===== config.mk =====
export PLATFORM = ihp-sg13g2
export DESIGN_NAME = vending_machine
export DESIGN_NICKNAME = d
export VERILOG_FILES = /design/src/rtl/vending_machine_pkg.sv /design/src/rtl/vending_machine.sv
export SDC_FILE = /design/constraint.sdc
export NUM_CORES = 1
export LEC_CHECK = 0
export BUFFER_PORTS_ARGS = -buffer_cell sg13g2_buf_2
export CAP_MARGIN = 30
export CORE_AREA = 30 30 93 96
export CTS_BUF_LIST = sg13g2_buf_16
export CTS_CLUSTER_SIZE = 6
export DETAILED_ROUTE_END_ITERATION = 6
export DIE_AREA = 0 0 123 126
export GPL_TIMING_DRIVEN = 0
export PLACE_DENSITY = 0.3
export SLEW_MARGIN = 25
export SYNTH_ARGS = -nofsm -noshare
export SYNTH_HDL_FRONTEND = slang
export SYNTH_SLANG_ARGS = --single-unit

===== constraint.sdc =====
create_clock -name clk -period 0.8 [get_ports clk]
set_input_delay 0.08 -clock clk [delete_from_list [all_inputs] [get_ports clk]]
set_output_delay 0.08 -clock clk [all_outputs]
set_load 0.02 [all_outputs]

===== src/rtl/vending_machine_pkg.sv =====
// vending_machine_pkg: shared state encoding, coin/price constants and credit-based next-state helper
package vending_machine_pkg;
  typedef enum logic [1:0] {S0 = 2'b00, S5 = 2'b01, S10 = 2'b10, S15 = 2'b11} state_t;
  localparam int PRICE = 15;
  localparam int COIN_5_VAL = 5;
  localparam int COIN_10_VAL = 10;
  // S15 is the dispense cycle, so its credit is already spent; coin_10 wins over coin_5
  function automatic state_t next_state(state_t s, logic c5, logic c10);
    int base;
    int sum;
    base = (s == S15) ? 0 : int'(s) * COIN_5_VAL;
    sum = base + (c10 ? COIN_10_VAL : c5 ? COIN_5_VAL : 0);
    return (sum >= PRICE) ? S15 : state_t'(2'(sum / COIN_5_VAL));
  endfunction
endpackage


===== src/rtl/vending_machine.sv =====
// vending_machine: Moore coin-credit FSM with one-cycle dispense strobe at price 15
module vending_machine
  import vending_machine_pkg::*;
(
  input  logic       clk,
  input  logic       reset,
  input  logic       coin_5,
  input  logic       coin_10,
  output logic       dispense,
  output logic [1:0] current_state
);
  state_t state, next;
  always_ff @(posedge clk)
    state <= reset ? S0 : next;
  always_comb begin
    next = S0;
    next = next_state(state, coin_5, coin_10);
  end
  assign dispense = (state == S15);
  assign current_state = state;
endmodule


==> results of run 1 <==
## per-stage QoR
stage | total power, mW | utilization [%] | hold slack (ps) | area [µm²]
floorplan | 0.176 | - | 130 | 218
global placement | 0.195 | 6.79 | 209 | 272
detailed placement | 0.195 | 6.79 | 206 | 272
CTS | 0.830 | 10.2 | 83.5 | 408
global route | 0.842 | 10.2 | 85.8 | 408
finish | 0.822 | 10.2 | 86.3 | 408
## where the power goes
group          switching, mW  internal [mW]
logic                 0.0211         0.0215
clock network         0.0867          0.543
registers            0.00480          0.145
total                  0.113          0.709
## critical path: cells and delay by family (launching register included)
kind	cells	cell delay, ps
AO/OA/AOI/OAI	1	60
flip-flops	1	200
multiplexers	1	190
AND/OR/NAND/NOR	1	150
## layer usage
layer   GRT usage [%]  share of wire, %  vias to the layer above
Metal1              -                 -                       63
Metal2           1.61                37                       43
Metal3           1.28                63                        0
Metal4              0                 0                        0
Metal5              0                 0                        -
## path summary, 6_finish.rpt
| path | slack, ps | from | to |
|---|---|---|---|
| max reg2reg | 80 | current_state[0]$_SDFF_PP0_ | current_state[0]$_SDFF_PP0_ |
| min reg2reg | 390 | current_state[1]$_SDFF_PP0_ | current_state[1]$_SDFF_PP0_ |
| max | 80 | current_state[0]$_SDFF_PP0_ | current_state[0]$_SDFF_PP0_ |
| min | 90 | reset | current_state[0]$_SDFF_PP0_ |
## cell type report
cell class | count | area (µm²) | share of cell area, %
clock buffer | 3 | 136 | 33.3
multi-input combinational | 10 | 105 | 25.8
sequential | 2 | 98.0 | 24.0
tie | 2 | 14.5 | 3.56
timing repair buffer | 6 | 54.4 | 13.3
## cells in the final DEF (no fill, tap or decap), drive strengths merged
cell    Yosys  layout
buf         0       9
dfrbpq      2       2
tiehi       1       2
nor2b       2       2
a21oi       2       2
o21ai       1       1
nand2b      1       1
mux2        1       1
nand2       1       1
nor2        1       1
and2        1       1
## logic make-up (layout without fill, tap and decap cells)
logic type	Yosys count	after routing	share of synthesized area (%)
AOI/OAI and AO/OA	3	3	15.5
and+or+nand+nor	6	6	25.9
DFF	2	2	46.6
muxes	1	1	8.62
buffers and inverters	0	9	0
other	1	2	3.45
==> impl_metrics.ini, run 1 <==
[setup_path]
cpMaxStageDelayCell = sg13g2_dfrbpq_1
critPathRequiredTime_ps = 800
worst-path-max-fanout = 4
worstSetupStartpointType = flop
critical_path.cell_chain = nor2b_2 > mux2_1 > a21oi_2
timing.critical_path.to_type = flop
setup.worst_path.class = flop to flop
critical-path-max-stage-delay_ps = 200
reg2reg_depth = 3
worstPathArrival_ps = 710

[place]
placement.setup.worst_slack_ps = 75.6
numPortBuffers = 6
place.detailed.instances = 20
place.gp.congestion = 0.495

[run_status]
outcome = finished, final reports clean

[die]
tap_cells = 0
dieArea_um2 = 15500
floorplan.initialDensity_pct = 5.25
core_region_area_um2 = 4010
die_width_um = 123
die_h_um = 126
num_rows = 17
design.portCount = 7

[final_layout]
final-instance-count-excl-fill = 23
number_of_nets_in_the_final_layout = 29
num_antenna_cells = 0
num-fill-cells = 304
layout-area-overhead-vs-synth_pct = 94.0
largest_reg_flops = 2
drive_gt1_share_pct = 47.8

[global_route]
first_global_vias = 128
grt_pass1_wl_um = 892
grtUsageTotal_pct = 0.715
number_of_antenna_violations_at_the_first_check_in_global_routing = 0
maximum_number_of_pins_on_one_net_before_global_route_repair = 5
grt_overflow_total = 0

[logic_synthesis]
yosysMostFrequentCell = sg13g2_dfrbpq_1
synth.distinct_cells = 12
yosys_warnings = 1
postSynthAreaPerCell_um2 = 16.2
post_synth_inst_count = 13
ys_ff_latch = 2
area_leader_netlist = sg13g2_dfrbpq_1
ys_seq_area_share_pct = 46.6
syn_area_um2 = 210
synth_top_area_share_pct = 46.6
synth.top_cells.by_area = sg13g2_dfrbpq_1, sg13g2_mux2_1, sg13g2_a21oi_2, sg13g2_nor2b_2, sg13g2_a21oi_1
ys_dominant_reg_cell = sg13g2_dfrbpq_1

[drt]
route.vias.total = 106
initialDrtViolationCount = 0
metal4_wirelength_um = 0
final_antenna_net_count = 0
route.detailed.drc = 0
metal3_wirelength_um = 376
wl_per_cell_um = 26.1
first_pass_iters = 1
postRouteWirelength_um = 600
wl_metal2_um = 223
viasPerCell = 4.61

[sta]
fin_skew_ps = 0.412
worst_slew_margin_rel_pct = 95.8
final.period_utilization_pct = 89.7
layout_min_cycle_time_ps = 718
setup_tns_ps = 0
worst_slew_pin_slew_ps = 106
peak_freq_mhz = 1390
layout_setup_ws_ps = 82.1
pins_over_their_fanout_limit = 0
number_of_pins_with_negative_max_slew_slack_in_the_final_report = 0
rsz0062_at_grt = no
final_hold_viol_count = 0
setup_viol = 0

[clock_tree]
cts-htree-levels = 1
cts.reportedPaths.clkPinSlew_ps = 20
clock_sink_count = 2
cts-buffers-inserted = 3
clock_tree.root_cell = sg13g2_buf_16
cts_max_path_buffers = 2
cts_tree = built
clock_latency_ps = 110
cts_hold_bufs = 0
postCtsSetupBuffers = 0
postCtsResizedCells = 0

[power_and_ir_drop]
max-vdd-ir-drop_mv = 3.44
pwr_density_cell_nw_per_um2 = 2010
p_leak_nw = 228

[job]
max-cap-violations = 0

[worst_hold_path]
hold-path-cell-count = 2
worst_hold_path_type = primary input to flop
No activity file was read; power rests on OpenSTA's default activity.
==> run 2, diff against run 1 <==
--- a/config.mk
+++ b/config.mk
@@ -5,6 +5,7 @@
 export SDC_FILE = /design/constraint.sdc
 export NUM_CORES = 1
 export LEC_CHECK = 0
+export ABC_AREA = 1
 export BUFFER_PORTS_ARGS = -buffer_cell sg13g2_buf_2
 export CAP_MARGIN = 30
 export CORE_AREA = 30 30 93 96
==> run 2 against run 1 <==
Global-route usage barely moved. Largest power group unchanged. Flip-flop and latch count did not move. Hold slack barely moved. Critical path type is now flop to output pin. Setup slack improved by 84 ps. Wire length rose by 5.7%. Clock skew barely moved. Area after synthesis rose by 32%. Sequential share of layout area fell by 3.4 points.
==> impl_metrics.ini, run 2 <==
[run_status]
outcome = finished, final reports clean

[logic_synthesis]
area_leader_netlist = sg13g2_dfrbpq_1
most_frequent_cells_after_synthesis = sg13g2_inv_1, sg13g2_nand2_1, sg13g2_nand2_2, sg13g2_nor2_2
postSynthAreaPerCell_um2 = 12.1
synth_top_area_share_pct = 35.3
ys_seq_area_share_pct = 35.3
synth.top_cells.by_area = sg13g2_dfrbpq_1, sg13g2_nand2_2, sg13g2_nor2_2, sg13g2_nand2_1, sg13g2_inv_1
post_synth_inst_count = 23
synth.distinct_cells = 11
syn_area_um2 = 278
ys_dominant_reg_cell = sg13g2_dfrbpq_1
ys_ff_latch = 2
yosys_warnings = 1

[die]
design.portCount = 7
tap_cells = 0
die_width_um = 123
core_region_area_um2 = 4010
floorplan.initialDensity_pct = 6.92
num_rows = 17
die_h_um = 126
dieArea_um2 = 15500

[drt]
final_antenna_net_count = 0
postRouteWirelength_um = 634
wl_metal2_um = 319
metal4_wirelength_um = 0
wl_per_cell_um = 19.2
metal3_wirelength_um = 314
first_pass_iters = 2
viasPerCell = 4.06
initialDrtViolationCount = 4
route.vias.total = 134
route.detailed.drc = 0

[sta]
rsz0062_at_grt = no
layout_min_cycle_time_ps = 634
fin_skew_ps = 0.300
setup_viol = 0
pins_over_their_fanout_limit = 0
worst_slew_pin_slew_ps = 126
worst_slew_margin_rel_pct = 95.0
peak_freq_mhz = 1580
number_of_pins_with_negative_max_slew_slack_in_the_final_report = 0
final.period_utilization_pct = 79.3
setup_tns_ps = 0
final_hold_viol_count = 0

[clock_tree]
cts.reportedPaths.clkPinSlew_ps = 20
cts_hold_bufs = 0
postCtsResizedCells = 0
postCtsSetupBuffers = 0
clock_tree.root_cell = sg13g2_buf_16
cts-htree-levels = 1
clock_sink_count = 2
cts_tree = built
cts_max_path_buffers = 2
cts-buffers-inserted = 3
clock_latency_ps = 110

[power_and_ir_drop]
total_switching_power_mw = 0.119
seq_power_share_pct = 18.5
p_leak_nw = 224
pwr_density_cell_nw_per_um2 = 1740
clock_power_share_pct = 76.0
power_frac_comb_pct = 5.5
power.switching_fraction_pct = 14.4
max-vdd-ir-drop_mv = 3.03
cell_internal_pwr_mw = 0.707

[place]
hpwlAfterDp_um = 544
place.gp.congestion = 0.476
numPortBuffers = 6
placed_area_um2 = 339

[final_layout]
fin_util_pct = 11.9
num_antenna_cells = 0
number_of_nets_in_the_final_layout = 39
most_frequent_cells_in_the_layout = sg13g2_buf_2, sg13g2_inv_1, sg13g2_nand2_1
mostFrequentLayoutCell = sg13g2_buf_2
layout-area-overhead-vs-synth_pct = 71.2
largest_reg_flops = 2
drive_gt1_share_pct = 54.5
final_area_um2 = 475

[setup_path]
worst-path-max-fanout = 6
worstSetupStartpointType = flop
setup.worst_path.class = flop to output pin
timing.critical_path.to_type = output pin
critPathRequiredTime_ps = 720
worstPathArrival_ps = 550

[global_route]
first_global_vias = 171
grtUsageTotal_pct = 0.747
grt_overflow_total = 0
grt_pass1_wl_mm = 1.02
maximum_number_of_pins_on_one_net_before_global_route_repair = 7
number_of_antenna_violations_at_the_first_check_in_global_routing = 0

[worst_hold_path]
worst_hold_path_type = primary input to flop

[job]
max-cap-violations = 0
[run 2: changes by cell type after synthesis, sizes merged]
cell	previous run	this run
inv	0	6
nand2	1	7
nor2	1	5
nor2b	2	0
and2	1	0
mux2	1	0
nand2b	1	0
o21ai	1	0
[run 2: layer usage]
metal | vias up | share of wire (%) | track usage, %
Metal5 | - | 0 | 0
Metal4 | 0 | 0 | 0
Metal3 | 0 | 50 | 1.26
Metal2 | 49 | 50 | 1.79
Metal1 | 85 | - | -
[run 2: power by group through the flow]
stage	Sequential [mW]	Clock, mW	Combinational, mW
floorplan	0.157	0	0.0247
global placement	0.154	0	0.0481
detailed placement	0.154	0	0.0474
CTS	0.153	0.635	0.0476
global route	0.154	0.647	0.0524
finish	0.153	0.628	0.0458
[run 2: kinds of logic after synthesis]
family	count (synthesis)	share of synthesized area (%)
simple gates	12	39.2
buf+inv	6	14.4
compound gates	2	8.50
flops	2	35.3
other cells	1	2.61
[run 2: worst paths after layout]
kind / startpoint / to / slack [ps] / cells past startpoint
worst max-delay path: current_state[1]$_SDFF_PP0_ / dispense / 170 / 3
worst min-delay path: reset / current_state[1]$_SDFF_PP0_ / 90 / 2
worst max register to register: current_state[1]$_SDFF_PP0_ / current_state[0]$_SDFF_PP0_ / 210 / 5
worst min register to register: current_state[0]$_SDFF_PP0_ / current_state[1]$_SDFF_PP0_ / 410 / 4
[run 2: final cells by class]
cell class                      instances  area [µm²]
Fill cell                             304        3530
Multi-Input combinational cell         14         132
Clock buffer                            3         136
Inverter                                6        39.9
Timing Repair Buffer                    6        54.4
Tie cell                                2        14.5
Sequential cell                         2        98.0
[run 2: worst max-delay path, cell delays in order (launching register included)]
cell and delay (ps):
sg13g2_dfrbpq_1 240, sg13g2_nand2_1 70, sg13g2_inv_1 40, sg13g2_buf_2 90
[run 2: metrics by stage]
step	hold slack, ps	setup slack, ps	power (mW)	std cells
6_report	86.2	166	0.826	33
5_1_grt	89.1	122	0.853	33
4_1_cts	82.5	149	0.835	33
3_5_place_dp	204	208	0.201	30
3_3_place_gp	206	185	0.202	30
2_1_floorplan	130	195	0.181	24
